File: config.mk
export PLATFORM = asap7
export DESIGN_NAME = mem_access_unit_flat
export DESIGN_NICKNAME = d
export VERILOG_FILES = /design/src/rtl/mem_access_unit_if.sv /design/src/rtl/mem_access_unit.sv /design/src/flat_wrapper.sv
export SDC_FILE = /design/constraint.sdc
export NUM_CORES = 1
export LEC_CHECK = 0
export ABC_AREA = 1
export BUFFER_PORTS_ARGS = -buffer_cell BUFx2_ASAP7_75t_R
export CORE_UTILIZATION = 33
export CORNER = TC
export DETAILED_ROUTE_END_ITERATION = 12
export HOLD_SLACK_MARGIN = 5.0
export PLACE_DENSITY = 0.55
export SYNTH_ARGS = -nofsm -noshare
export SYNTH_HDL_FRONTEND = slang
export SYNTH_SLANG_ARGS = --single-unit
File: constraint.sdc
# times in ps, capacitances in fF
create_clock -name clk -period 260 [get_ports clk]
set_input_delay 65 -clock clk [delete_from_list [all_inputs] [get_ports clk]]
set_output_delay 65 -clock clk [all_outputs]
set_load 2 [all_outputs]
File: src/rtl/mem_access_unit_if.sv
`default_nettype none
// ============================================================================
// Module   : mem_access_unit_if
// Brief    : Control-unit request/response bundle for mem_access_unit.
// Revision : 1.0 - initial release
// ============================================================================
interface mem_access_unit_if #(
    parameter int AW = 4,
    parameter int DW = 8
);
    logic          req;
    logic [1:0]    op;
    logic [AW-1:0] addr;
    logic [AW-1:0] src;
    logic [AW-1:0] len;
    logic [DW-1:0] wdata;
    logic          busy;
    logic          done;
    logic [DW-1:0] rdata;
    logic          rdata_valid;

    modport master (
        output req, op, addr, src, len, wdata,
        input  busy, done, rdata, rdata_valid
    );

    modport slave (
        input  req, op, addr, src, len, wdata,
        output busy, done, rdata, rdata_valid
    );
endinterface
`default_nettype wire

File: src/rtl/mem_access_unit.sv
`default_nettype none
// ============================================================================
// Module   : mem_access_unit
// Brief    : LOAD/STORE/COPY sequencer driving the 16-word data memory pins.
// Revision : 1.0 - initial release
// ============================================================================
module mem_access_unit #(
    parameter int AW = 4,
    parameter int DW = 8
) (
    input  wire logic          clk,
    input  wire logic          rst,
    mem_access_unit_if.slave   cu,
    output logic               mem_E,
    output logic               mem_WE,
    output logic [AW-1:0]      mem_Addr,
    output logic [DW-1:0]      mem_Din,
    input  wire logic [DW-1:0] mem_Dout
);

    localparam logic [1:0] c_OP_NONE  = 2'b00;
    localparam logic [1:0] c_OP_LOAD  = 2'b01;
    localparam logic [1:0] c_OP_STORE = 2'b10;

    typedef enum logic [2:0] {
        S_IDLE   = 3'd0,
        S_LOAD   = 3'd1,
        S_STORE  = 3'd2,
        S_CPY_RD = 3'd3,
        S_CPY_WR = 3'd4
    } state_t;

    state_t        r_state;
    logic [AW-1:0] r_dst_ptr;   // LOAD/STORE address, COPY destination pointer
    logic [AW-1:0] r_src_ptr;
    logic [AW-1:0] r_cnt;
    logic [DW-1:0] r_wdata;
    logic [DW-1:0] r_buf;
    logic [DW-1:0] r_rdata;
    logic          r_done;
    logic          r_rdata_valid;

    always_ff @(posedge clk or posedge rst) begin
        if (rst) begin
            r_state       <= S_IDLE;
            r_dst_ptr     <= '0;
            r_src_ptr     <= '0;
            r_cnt         <= '0;
            r_wdata       <= '0;
            r_buf         <= '0;
            r_rdata       <= '0;
            r_done        <= 1'b0;
            r_rdata_valid <= 1'b0;
        end else begin
            r_done        <= 1'b0;
            r_rdata_valid <= 1'b0;
            case (r_state)
                S_IDLE: begin
                    if (cu.req && (cu.op != c_OP_NONE)) begin
                        r_dst_ptr <= cu.addr;
                        r_src_ptr <= cu.src;
                        r_cnt     <= cu.len;
                        r_wdata   <= cu.wdata;
                        case (cu.op)
                            c_OP_LOAD:  r_state <= S_LOAD;
                            c_OP_STORE: r_state <= S_STORE;
                            default: begin
                                // Zero-length copy completes without touching memory
                                if (cu.len == '0) r_done  <= 1'b1;
                                else              r_state <= S_CPY_RD;
                            end
                        endcase
                    end
                end
                S_LOAD: begin
                    r_rdata       <= mem_Dout;
                    r_done        <= 1'b1;
                    r_rdata_valid <= 1'b1;
                    r_state       <= S_IDLE;
                end
                S_STORE: begin
                    r_done  <= 1'b1;
                    r_state <= S_IDLE;
                end
                S_CPY_RD: begin
                    r_buf   <= mem_Dout;
                    r_state <= S_CPY_WR;
                end
                S_CPY_WR: begin
                    r_src_ptr <= r_src_ptr + AW'(1);
                    r_dst_ptr <= r_dst_ptr + AW'(1);
                    r_cnt     <= r_cnt - AW'(1);
                    if (r_cnt == AW'(1)) begin
                        r_done  <= 1'b1;
                        r_state <= S_IDLE;
                    end else begin
                        r_state <= S_CPY_RD;
                    end
                end
                default: r_state <= S_IDLE;
            endcase
        end
    end

    // Memory pins decode only from registered state so reset drops them at once
    always_comb begin
        mem_E    = 1'b0;
        mem_WE   = 1'b0;
        mem_Addr = '0;
        mem_Din  = '0;
        case (r_state)
            S_LOAD: begin
                mem_E    = 1'b1;
                mem_Addr = r_dst_ptr;
            end
            S_STORE: begin
                mem_E    = 1'b1;
                mem_WE   = 1'b1;
                mem_Addr = r_dst_ptr;
                mem_Din  = r_wdata;
            end
            S_CPY_RD: begin
                mem_E    = 1'b1;
                mem_Addr = r_src_ptr;
            end
            S_CPY_WR: begin
                mem_E    = 1'b1;
                mem_WE   = 1'b1;
                mem_Addr = r_dst_ptr;
                mem_Din  = r_buf;
            end
            default: ;
        endcase
    end

    assign cu.busy        = (r_state != S_IDLE);
    assign cu.done        = r_done;
    assign cu.rdata       = r_rdata;
    assign cu.rdata_valid = r_rdata_valid;

endmodule
`default_nettype wire

File: src/flat_wrapper.sv
// flat-port wrapper written by rule: the top's interface ports become plain ports
module mem_access_unit_flat 
#(
    parameter int AW = 4,
    parameter int DW = 8
)
  (clk, rst, mem_E, mem_WE, mem_Addr, mem_Din, mem_Dout, cu_req, cu_op, cu_addr, cu_src, cu_len, cu_wdata, cu_busy, cu_done, cu_rdata, cu_rdata_valid);
  mem_access_unit_if #(.AW(AW), .DW(DW)) cu_i ();
  input  wire logic clk;
  input  wire logic rst;
  output logic mem_E;
  output logic mem_WE;
  output logic [AW-1:0] mem_Addr;
  output logic [DW-1:0] mem_Din;
  input  wire logic [DW-1:0] mem_Dout;
  input wire logic [$bits(cu_i.req)-1:0] cu_req;
  input wire logic [$bits(cu_i.op)-1:0] cu_op;
  input wire logic [$bits(cu_i.addr)-1:0] cu_addr;
  input wire logic [$bits(cu_i.src)-1:0] cu_src;
  input wire logic [$bits(cu_i.len)-1:0] cu_len;
  input wire logic [$bits(cu_i.wdata)-1:0] cu_wdata;
  output wire logic [$bits(cu_i.busy)-1:0] cu_busy;
  output wire logic [$bits(cu_i.done)-1:0] cu_done;
  output wire logic [$bits(cu_i.rdata)-1:0] cu_rdata;
  output wire logic [$bits(cu_i.rdata_valid)-1:0] cu_rdata_valid;
  assign cu_i.req = cu_req;
  assign cu_i.op = cu_op;
  assign cu_i.addr = cu_addr;
  assign cu_i.src = cu_src;
  assign cu_i.len = cu_len;
  assign cu_i.wdata = cu_wdata;
  assign cu_busy = cu_i.busy;
  assign cu_done = cu_i.done;
  assign cu_rdata = cu_i.rdata;
  assign cu_rdata_valid = cu_i.rdata_valid;
  mem_access_unit #(.AW(AW), .DW(DW)) u_core (.clk(clk), .rst(rst), .cu(cu_i), .mem_E(mem_E), .mem_WE(mem_WE), .mem_Addr(mem_Addr), .mem_Din(mem_Din), .mem_Dout(mem_Dout));
endmodule
# Yosys cells after proc, flatten, opt, wreduce, memory -nomap -nowiden
# Index checks and enable logic that the tools add are counted.
# totals
regBits	41
out_inout_bits	25
input_bits	33
# classes
n_eq_ne	9
add_sub_neg	3
n_reduce_logical	14
mux	21
# op_table
op	count
4-bit case mux with 2 select lines	4
8-bit case mux with 2 select lines	1
4-bit 2-to-1 mux	3
3-bit case mux with 3 select lines	1
4-bit by 1-bit adder with 4-bit output (second input constant)	2
1-bit 2-to-1 mux	7
3-bit by 2-bit == test with 1-bit output (second input constant)	2
3-bit 2-to-1 mux	2
3-bit case mux with 2 select lines	1
2-bit AND reduction	3
2-bit OR reduction	3
4-bit by 1-bit == test with 1-bit output (second input constant)	1
4-bit zero test	1
4-bit inequality test (second input constant)	1
2-bit nonzero test	2
4-bit OR reduction	1
4-bit by 1-bit subtractor with 4-bit output (second input constant)	1
3-bit by 1-bit == test with 1-bit output (second input constant)	1
3-bit == test (second input constant)	1
3-bit zero test	1
1-bit case mux with 3 select lines	1
3-bit nonzero test	1
3-bit OR reduction	1
2-bit by 1-bit == test with 1-bit output (second input constant)	1
other kinds (4)	4

# Depth between registers and ports, before layout
# Gate-level depths: netlist of run 1.
# depth
ltp_word	5
depth_mapped	8
ltp_nobuf	6

# Worst setup path after synthesis of run 1
# No wires, ideal clock.
# synth_path
path_kind	register to output
from	reg u_core.r_state[1]
to	out mem_Addr[0]
path_stages_with_launch	6
t_required_ps	195.0
arrival_ps	216.5
n_path_buf	0
setup_slack_ps	-21.5
cell_sequence	DFFASRHQNx1 -> INVx2 -> NAND3x2 -> NAND2x1 -> NOR2x2 -> OAI21x1
# synth_via
elab_chain_len	3
# synth_rtl
element	line_no	source
from (decl)	mem_access_unit.sv:33	state_t r_state;
from (signal assigned)	mem_access_unit.sv:45	r_state <= S_IDLE;
from (signal assigned)	mem_access_unit.sv:65	c_OP_LOAD: r_state <= S_LOAD;
from (signal assigned)	mem_access_unit.sv:66	c_OP_STORE: r_state <= S_STORE;
3-bit by 1-bit == test with 1-bit output (tied with other cells)	mem_access_unit.sv:111	case (r_state)
3-bit OR reduction (no source line)	n/a	
4-bit case mux with 2 select lines (*)	mem_access_unit.sv:111	
to (decl)	flat_wrapper.sv:13	output logic [AW-1:0] mem_Addr;
# Mark *: on every way between the ends. The rest lies on a longest branch, timed or not.

# Worst setup path in the final report of run 1
# layout_path
from	reg u_core.r_state[2]
to	out mem_Addr[0]
# The elaborated chain is that of the path after synthesis.

==> impl_results.md, run 1 <==
- Outcome: finished, violations left
- Failing checks: negative setup slack
- Max VDD drop: 7.293 mV
- Worst EP required: 195 ps
- Share of cells above drive strength 1: 36.24%
- RSZ-0062 raised after global routing: true
- 1st-iter DRT viols: 42
- F_max: 3.100 GHz
- I/O pins: 58
- Max Slew Vio Count: 0
- Routed via count: 2519
- Worst Tran Pin Value: 148.7 ps
- Most used cell, CP: NOR2x2
- Rows: 38
- Routed len/inst: 1.564 um
- Final clock skew: 5.161 ps
- Hold Slack: 22.58 ps
- Slew headroom: 53.54%
- Placer Congestion: 0.5291
- R2r worst-path depth: 8
- Post-route antenna net violation count: 0
- Synthesized area per cell: 0.1464 um2
- Period utilisation layout: 124.1%
- Final WL: 710 um
- Crit-path leading delay family: flip-flops
- GRT Residual Overflow: 0
- CP Depth: 8
- First-pass GRT wire length: 1155 um
- CP startpoint kind: register
- ANT cells: 0
- Crit path buffers/inverters: 4
- Clk root buf: BUFx2
- Register area share after synthesis: 42.47%
- Slowest CP cell: DFFASRHQNx1
- Post-route cell area: 48.10 um2
- HP Class: input port to register
- Most frequent cells in the layout: 47 x BUFx2, 41 x DFFASRHQNx1, 41 x TIEHIx1
- Die area: 157.0 um2
- Number of global-route vias before repair: 2492
- CP peak stage delay: 73 ps
- CP max FO: 4
- DR DRC count: 0
- Longest Clk Path Bufs: 2
- Area growth syn-to-layout: 31.43%
- Vias/cell: 5.548
- Synthesized area: 36.60 um2
- Hold Path Cell Cnt: 2
- Synth cell types: 30
- Hpwl dp: 553.9 um
- Final hold violations: 0
- Max_cap viols: 0
- Clk pin slew, worst setup/hold paths: 38 ps
- WP data arrival: 258 ps
- Core Util, Final: 44.75%
- Initial Utilization: 34.05%
- Die height: 12.53 um
- Hold Buf Count CTS: 0
- Count of state elements after synthesis: 41
- Largest net degree at the start of global routing: 42
- Post-Syn Instances: 250
- # clock sinks: 41
- CTS H-tree depth: 2
- CP endpoint kind: primary output
- GRT Overall Usage: 5.922%
- Crit path kind: register to primary output
- Placed cell areas: 45.30 um2
- Post-route setup slack: -62.58 ps
- Leak: 34.77 nW
- Die Span X: 12.53 um
- CTS Buf Count: 5
- CTS tree: done
- CP cell instances: BUFx6f -> INVx8 -> NOR2x2 -> NAND2x2 -> INVx3 -> NOR2x2 -> OAI21x1 -> BUFx3
- Commonest non-fill, non-tap cell in the layout: BUFx2
- Pwr Density: 24900 nW/um2
- Clock Latency Late Sink: 55 ps
- Design Power: 1.197 mW
- Final min period: 322.6 ps
- Final setup fails: 15
- I/O Buffers: 57
- Router iterations before antenna repair: 2
- Nets: 410
- Core Region: 107.5 um2
- Synth warnings: 1
what timing repair did:
item                       4_1_cts  5_1_grt
cloned                           0        1
pin swaps                        4       11
gates resized for setup         13       16
setup buffers                    5       11
setup endpoints to repair       23       25
per-stage QoR:
stage | setup slack [ps] | TNS, ps | std cells
2_1_floorplan | -14.09 | -134.4 | 290
3_3_place_gp | -3.472 | -16.99 | 431
3_5_place_dp | -7.485 | -54.83 | 431
4_1_cts | -71.49 | -903.4 | 444
5_1_grt | -76.43 | -1000 | 454
6_report | -62.58 | -780.1 | 454
worst paths after layout:
| path | from | end | slack [ps] |
|---|---|---|---|
| max reg2reg | u_core.r_state[1] | u_core.r_wdata[2] | 3 |
| max in group asynchronous | rst | u_core.r_wdata[2] | 174 |
| min | cu_wdata[3] | u_core.r_wdata[3] | 23 |
| min in group asynchronous | rst | u_core.r_dst_ptr[1] | 35 |
| max | u_core.r_state[2] | mem_Addr[0] | -63 |
| min reg2reg | u_core.cu.rdata[6] | u_core.cu.rdata[6] | 68 |
logic make-up (layout without fill, tap and decap cells):
family | count (synthesis) | in the layout | synth area share [%]
other | 1 | 41 | 0.1195
buffers and inverters | 44 | 132 | 9.163
xor gates and xnor gates | 6 | 6 | 2.629
AOI/OAI and AO/OA | 70 | 70 | 21.24
DFF | 41 | 41 | 42.47
and+or+nand+nor | 88 | 88 | 24.38
report_power, final:
part / switching (mW) / internal [mW]
registers: 0.0797 / 0.311
clock network: 0.0645 / 0.0360
logic: 0.362 / 0.345
flip-flops by register name (all words and copies together), names as in the netlist:
| register | flops |
|---|---|
| u_core.cu.done | 1 |
| u_core.cu.rdata | 8 |
| u_core.cu.rdata_valid | 1 |
| u_core.r_buf | 8 |
| u_core.r_cnt | 4 |
| u_core.r_dst_ptr | 4 |
| u_core.r_src_ptr | 4 |
| u_core.r_state | 3 |
| u_core.r_wdata | 8 |
final cells by class:
| type | count | area [um2] |
|---|---|---|
| clock buffers | 6 | 0.5395 |
| clock inverters | 2 | 0.1604 |
| fillers | 609 | 59.38 |
| inverters | 34 | 1.662 |
| multi-input cells | 164 | 18.14 |
| flip-flops and latches | 41 | 15.54 |
| well taps | 76 | 2.216 |
| tie cells | 41 | 1.793 |
| repair buffers | 90 | 8.048 |
cells in the mapped netlist:
master / n / area, um2
NAND3x1: 4 / 0.6415
AND3x1: 8 / 0.6998
AND2x2: 2 / 0.1750
BUFx6f: 6 / 0.8748
AO21x2: 4 / 0.4082
AND2x4: 1 / 0.1458
NAND2x1: 26 / 2.274
AOI21x1: 12 / 1.400
XOR2x2: 5 / 0.8019
AO21x1: 20 / 1.750
INVx2: 2 / 0.1166
NAND3x2: 2 / 0.5832
NAND2x2: 1 / 0.1458
OA21x2: 3 / 0.3062
NOR2x1: 34 / 2.974
NOR3x1: 2 / 0.3208
OAI21x1: 21 / 2.449
OR2x4: 1 / 0.1166
XNOR2x2: 1 / 0.1604
INVx1: 30 / 1.312
AOI22x1: 2 / 0.2916
BUFx12f: 3 / 0.7873
DFFASRHQNx1: 41 / 15.54
TIEHIx1: 1 / 0.04374
INVx5: 1 / 0.1021
NOR2x2: 4 / 0.5832
OR2x2: 3 / 0.2624
INVx3: 1 / 0.07290
BUFx3: 1 / 0.08748
OAI22x1: 8 / 1.166
metal layers:
layer | wire (um) | GRT usage [%] | share of wire, %
M7 | 0 | 0 | 0
M6 | 0 | 0 | 0
M5 | 37 | 2.450 | 5.2
M4 | 44 | 2.214 | 6.2
M3 | 332 | 11.17 | 47
M2 | 295 | 13.41 | 42
worst register-to-register path: stages, from the launching register on:
cell and delay (ps):
DFFASRHQNx1 80, BUFx6f 29, BUFx6f 20, NAND3x2 18, BUFx6f 22, NOR2x2 16
BUFx6f 29, NOR2x1 12, AO21x1 17
Note: power is estimated with default switching activity, not from simulation.
==> run 2: changes to the inputs <==
--- a/config.mk
+++ b/config.mk
@@ -5,13 +5,12 @@
 export SDC_FILE = /design/constraint.sdc
 export NUM_CORES = 1
 export LEC_CHECK = 0
-export ABC_AREA = 1
 export BUFFER_PORTS_ARGS = -buffer_cell BUFx2_ASAP7_75t_R
 export CORE_UTILIZATION = 33
 export CORNER = TC
 export DETAILED_ROUTE_END_ITERATION = 12
 export HOLD_SLACK_MARGIN = 5.0
-export PLACE_DENSITY = 0.55
+export PLACE_DENSITY = 0.56
 export SYNTH_ARGS = -nofsm -noshare
 export SYNTH_HDL_FRONTEND = slang
 export SYNTH_SLANG_ARGS = --single-unit
==> impl_results.md, run 2 <==
- Post-route antenna net violation count: 0 (unchanged)
- Top-count cell post-synth: DFFASRHQNx1 (unchanged)
- Simple-gate area share of the yosys netlist: 15.66% (was 24.38%)
- CTS H-tree depth: 2 (unchanged)
- CP startpoint kind: register (unchanged)
- Fraction of registers with async set/reset: 100.0% (unchanged)
- Largest net degree at the start of global routing: 42 (unchanged)
- Synthesized area: 31.27 um2 (was 36.60 um2)
- Placer Congestion: 0.5107 (was 0.5291)
- Synth Flop Type: DFFASRHQNx1 (unchanged)
- Die height: 11.73 um (was 12.53 um)
- Hpwl dp: 514.4 um (was 553.9 um)
- Leak: 29.57 nW (was 34.77 nW)
- WP data arrival: 260 ps (was 258 ps)
- Largest family of logic cells by synthesized area: compound AO/OA/AOI/OAI gates (was simple AND/OR/NAND/NOR gates)
- # clock sinks: 41 (unchanged)
- HP Class: input port to register (unchanged)
- Clk pin slew, worst setup/hold paths: 41 ps (was 38 ps)
- ANT cells: 0 (unchanged)
- Clock Latency Late Sink: 55 ps (about the same)
- Max_cap viols: 0 (unchanged)
- Die area: 137.7 um2 (was 157.0 um2)
- First-pass GRT wire length: 1113 um (was 1155 um)
- Area growth syn-to-layout: 31.84% (was 31.43%)
- Worst Tran Pin Value: 126.0 ps (was 148.7 ps)
- GRT Overall Usage: 6.303% (was 5.922%)
- Nets: 351 (was 410)
- Failing checks: negative setup slack (unchanged)
- Hold Slack: 22.45 ps (was 22.58 ps)
- Max Slew Vio Count: 0 (unchanged)
- Final WL: 677 um (was 710 um)
- Most frequent cells in the layout: 48 x BUFx2, 41 x DFFASRHQNx1, 41 x TIEHIx1 (was 47 x BUFx2, 41 x DFFASRHQNx1, 41 x TIEHIx1)
- Worst EP required: 195 ps (about the same)
- Vias/cell: 6.003 (was 5.548)
- Final hold violations: 0 (unchanged)
- DR DRC count: 0 (unchanged)
- Die Span X: 11.73 um (was 12.53 um)
- Count of state elements after synthesis: 41 (unchanged)
- Clk root buf: BUFx2 (unchanged)
- Commonest non-fill, non-tap cell in the layout: BUFx2 (unchanged)
- Final min period: 325.0 ps (was 322.6 ps)
- Post-synthesis adder-cell area fraction: 0% (unchanged)
- F_max: 3.077 GHz (was 3.100 GHz)
- I/O Buffers: 57 (unchanged)
- Max VDD drop: 4.206 mV (was 7.293 mV)
- Worst slack, placed: -2.944 ps (was -7.485 ps)
- XOR/XNOR share of the synthesized area: 1.026% (was 2.629%)
- Router iterations before antenna repair: 3 (was 2)
- Top cells by count, synth: 41 x DFFASRHQNx1, 26 x INVx1, 25 x OA21x2 (was 41 x DFFASRHQNx1, 34 x NOR2x1, 30 x INVx1)
- Top cell type by total area after synthesis: DFFASRHQNx1 (unchanged)
- CP endpoint kind: primary output (unchanged)
- Routed via count: 2335 (was 2519)
- Longest Clk Path Bufs: 2 (unchanged)
- 1st-iter DRT viols: 69 (was 42)
- Period utilisation layout: 125.0% (was 124.1%)
- CTS tree: done (unchanged)
- Synth cell types: 35 (was 30)
- GRT Residual Overflow: 0 (unchanged)
- Register area share after synthesis: 49.70% (was 42.47%)
- Routed len/inst: 1.740 um (was 1.564 um)
- Pwr Density: 15950 nW/um2 (was 24900 nW/um2)
- Post-route setup slack: -65.01 ps (was -62.58 ps)
- Synth top area share: 49.70% (was 42.47%)
- CTS Buf Count: 5 (unchanged)
- Slew headroom: 60.62% (was 53.54%)
- Share of cells above drive strength 1: 40.75% (was 36.24%)
- Crit path kind: register to primary output (unchanged)
- Rows: 35 (was 38)
- Design Power: 0.6575 mW (was 1.197 mW)
- Final setup fails: 15 (unchanged)
- Core Region: 91.34 um2 (was 107.5 um2)
- Synth warnings: 1 (unchanged)
- Synth area leaders: DFFASRHQNx1 50%, OA21x2 8.2%, NAND2x1 5.9%, OAI22x1 5.6%, INVx1 3.6% (was DFFASRHQNx1 42%, NOR2x1 8.1%, OAI21x1 6.7%, NAND2x1 6.2%, AO21x1 4.8%)
- Number of global-route vias before repair: 2280 (was 2492)
- RSZ-0062 raised after global routing: true (unchanged)
- Compound-gate portion of the synthesized area: 25.92% (was 21.24%)
- Post-Syn Instances: 207 (was 250)
- Fillers: 509 (was 609)
- Outcome: finished, violations left (unchanged)
- Synthesized area per cell: 0.1511 um2 (was 0.1464 um2)
- Final clock skew: 4.648 ps (was 5.161 ps)
- Initial Utilization: 34.24% (was 34.05%)
- I/O pins: 58 (unchanged)
- Hold Buf Count CTS: 0 (unchanged)
- CP max FO: 4 (unchanged)
==> run 2: final timing paths <==
kind,start,end,slack [ps],cells after the start
worst min-delay path,cu_src[1],u_core.r_src_ptr[1],22,3
max in group asynchronous,rst,u_core.r_src_ptr[2],181,3
worst max register to register,u_core.r_state[0],u_core.r_dst_ptr[0],0.3,8
worst min register to register,u_core.r_src_ptr[1],u_core.r_src_ptr[1],69,1
worst max-delay path,u_core.r_state[0],mem_Addr[1],-65,6
min in group asynchronous,rst,u_core.r_dst_ptr[3],45,3
==> run 2: logic make-up (layout without fill, tap and decap cells) <==
| logic type | count (synthesis) | after routing |
|---|---|---|
| xor+xnor | 2 | 2 |
| simple gates | 53 | 53 |
| flops | 41 | 41 |
| buf+inv | 39 | 111 |
| compound gates | 71 | 71 |
| other cells | 1 | 41 |
==> run 2: repair_timing <==
item	CTS	global route
pin swaps	11	0
resized for setup	16	5
setup buffers	3	1
endpoints found under the setup margin	23	27
==> run 2: final cells by class <==
cell class	count	area [um2]	area share, %
Timing Repair Buffer	75	6.313	15.31
Clock buffer	6	0.5395	1.308
Clock inverter	2	0.1604	0.3890
Inverter	28	1.283	3.112
Tap cell	70	2.041	4.950
Multi-Input combinational cell	126	13.56	32.89
Tie cell	41	1.793	4.349
Sequential cell	41	15.54	37.69
==> run 2: per-layer routing <==
metal | wire length, um | track usage (%) | up-vias
M7 | 0 | 0 | -
M6 | 0 | 0 | 0
M5 | 27 | 1.917 | 0
M4 | 57 | 2.293 | 32
M3 | 318 | 11.99 | 126
M2 | 274 | 14.74 | 1286
M1 | - | - | 891
==> run 2: metrics by stage <==
stage	TNS [ps]	area (um2)	cells	util, %
after global routing	-1062	41.23	389	45.14
after CTS	-912.5	41.00	388	44.88
after detailed placement	-8.919	39.70	377	43.46
after floorplan	-116.2	33.21	247	-
after global placement	-7.710	39.70	377	43.46
final	-864.9	41.23	389	45.14
==> run 2: worst max-delay path: stages, from the launching register on <==
cell and delay, ps:
DFFASRHQNx1 72, BUFx6f 26, NAND2x2 10, OR2x2 27
AND3x4 33, OAI22x1 13, BUFx3 24
==> run 2: power breakdown <==
part / total (mW) / switching (mW) / internal [mW]
sequential: 0.312 / 0.0556 / 0.256
clock: 0.101 / 0.0650 / 0.0361
combinational: 0.245 / 0.110 / 0.135
==> run 3: changes to the inputs <==
--- a/config.mk
+++ b/config.mk
@@ -11,6 +11,7 @@
 export DETAILED_ROUTE_END_ITERATION = 12
 export HOLD_SLACK_MARGIN = 5.0
 export PLACE_DENSITY = 0.56
+export RECOVER_POWER = 25
 export SYNTH_ARGS = -nofsm -noshare
 export SYNTH_HDL_FRONTEND = slang
 export SYNTH_SLANG_ARGS = --single-unit
==> impl_results.md, run 3 (synthesis gave the netlist of run 2 again) <==
- Slew headroom: 43.55% (was 60.62%)
- Max VDD drop: 4.206 mV (about the same)
- CTS tree: done (unchanged)
- Period utilisation layout: 125.0% (unchanged)
- Worst Tran Pin Value: 180.6 ps (was 126.0 ps)
- Die height: 11.73 um (unchanged)
- CP startpoint kind: register (unchanged)
- Nets: 351 (unchanged)
- Routed via count: 2335 (unchanged)
- Inst Count DP: 377 (unchanged)
- Vias/cell: 6.003 (unchanged)
- Setup TNS: -864.9 ps (unchanged)
- Max Slew Vio Count: 0 (unchanged)
- CTS Buf Count: 5 (unchanged)
- Crit path kind: register to primary output (unchanged)
- Leak: 29.53 nW (was 29.57 nW)
- Clk root buf: BUFx2 (unchanged)
- Final min period: 325.0 ps (unchanged)
- Hold Slack: 22.45 ps (unchanged)
- Final WL: 677 um (unchanged)
- Longest Clk Path Bufs: 2 (unchanged)
- ANT cells: 0 (unchanged)
- Routed len/inst: 1.740 um (unchanged)
- First-pass GRT wire length: 1113 um (unchanged)
- F_max: 3.077 GHz (unchanged)
- Commonest non-fill, non-tap cell in the layout: BUFx2 (unchanged)
- Final hold violations: 0 (unchanged)
- Failing checks: negative setup slack (unchanged)
- Final clock skew: 4.648 ps (unchanged)
- Critical R2R Launch: u_core.r_state[0] (unchanged)
- I/O pins: 58 (unchanged)
- Rows: 35 (unchanged)
- RSZ-0062 raised after global routing: true (unchanged)
- GRT Overall Usage: 6.303% (unchanged)
- Clk pin slew, worst setup/hold paths: 41 ps (about the same)
- CP endpoint kind: primary output (unchanged)
- DR DRC count: 0 (unchanged)
- Final setup fails: 15 (unchanged)
- Initial Utilization: 34.24% (unchanged)
- Min-delay src: cu_src[1] (unchanged)
- Area growth syn-to-layout: 31.80% (was 31.84%)
- Worst EP required: 195 ps (about the same)
- Core Region: 91.34 um2 (unchanged)
- Share of cells above drive strength 1: 40.75% (unchanged)
- CP max FO: 4 (unchanged)
- GRT Residual Overflow: 0 (unchanged)
- Placer Congestion: 0.5107 (unchanged)
- Post-route antenna net violation count: 0 (unchanged)
- I/O Buffers: 57 (unchanged)
- CTS H-tree depth: 2 (unchanged)
- Post-route setup slack: -65.01 ps (unchanged)
- WP data arrival: 260 ps (about the same)
- Die Span X: 11.73 um (unchanged)
- # clock sinks: 41 (unchanged)
- Number of global-route vias before repair: 2280 (unchanged)
- Router iterations before antenna repair: 3 (unchanged)
- 1st-iter DRT viols: 69 (unchanged)
- Die area: 137.7 um2 (unchanged)
- Hold Buf Count CTS: 0 (unchanged)
- Pwr Density: 15950 nW/um2 (about the same)
- HP Class: input port to register (unchanged)
- Max_cap viols: 0 (unchanged)
- Outcome: finished, violations left (unchanged)
- Clock Latency Late Sink: 55 ps (about the same)
- Most frequent cells in the layout: 49 x BUFx2, 41 x DFFASRHQNx1, 41 x TIEHIx1 (was 48 x BUFx2, 41 x DFFASRHQNx1, 41 x TIEHIx1)
- Worst slack, placed: -2.944 ps (unchanged)
- Hpwl dp: 514.4 um (unchanged)
- Design Power: 0.6575 mW (about the same)
- Layout Cells excl Fill: 389 (unchanged)
- Worst setup startpoint: u_core.r_state[0] (unchanged)
- Largest net degree at the start of global routing: 42 (unchanged)
## run 3: cell types whose count changed in the layout (fill, tap and decap cells not counted)
cell   delta
BUFx3     -1
BUFx2     +1
## run 3: metal layers
| layer | wire length [um] | global-route usage [%] |
|---|---|---|
| M7 | 0 | 0 |
| M6 | 0 | 0 |
| M5 | 27 | 1.917 |
| M4 | 57 | 2.293 |
| M3 | 318 | 11.99 |
| M2 | 274 | 14.74 |
## run 3: worst max-delay path: stages, from the launching register on
cell	delay, ps
DFFASRHQNx1	72
BUFx6f	26
NAND2x2	10
OR2x2	27
AND3x4	33
OAI22x1	13
BUFx3	24
## run 3: final timing paths
kind | slack (ps) | cells after the start | end
max | -65 | 6 | mem_Addr[1]
min | 22 | 3 | u_core.r_src_ptr[1]
max reg2reg | 0.3 | 8 | u_core.r_dst_ptr[0]
min reg2reg | 69 | 1 | u_core.r_src_ptr[1]
max in group asynchronous | 159 | 3 | u_core.r_src_ptr[2]
min in group asynchronous | 62 | 3 | u_core.r_dst_ptr[3]
## run 3: layout make-up
type / instances / area (um2)
well taps: 70 / 2.041
fillers: 510 / 50.13
repair buffers: 75 / 6.299
clock inverters: 2 / 0.1604
multi-input cells: 126 / 13.56
inverters: 28 / 1.283
flip-flops and latches: 41 / 15.54
clock buffers: 6 / 0.5395
tie cells: 41 / 1.793
## run 3: what timing repair did
action / 4_1_cts / 5_1_grt
setup endpoints to repair: 23 / 27
pin swaps: 11 / 0
gates cloned: 0 / 0
setup buffers: 3 / 1
gates resized for setup: 16 / 5
## run 3: where the power goes
part / total [mW] / switching (mW) / internal [mW]
logic: 0.245 / 0.110 / 0.135
clock network: 0.101 / 0.0650 / 0.0361
registers: 0.312 / 0.0556 / 0.256
## run 3: metrics by stage
| step | util (%) | cell area [um2] |
|---|---|---|
| 4_1_cts | 44.88 | 41.00 |
| 3_5_place_dp | 43.46 | 39.70 |
| 3_3_place_gp | 43.46 | 39.70 |
| 5_1_grt | 45.12 | 41.22 |
| 6_report | 45.12 | 41.22 |
| 2_1_floorplan | - | 33.21 |
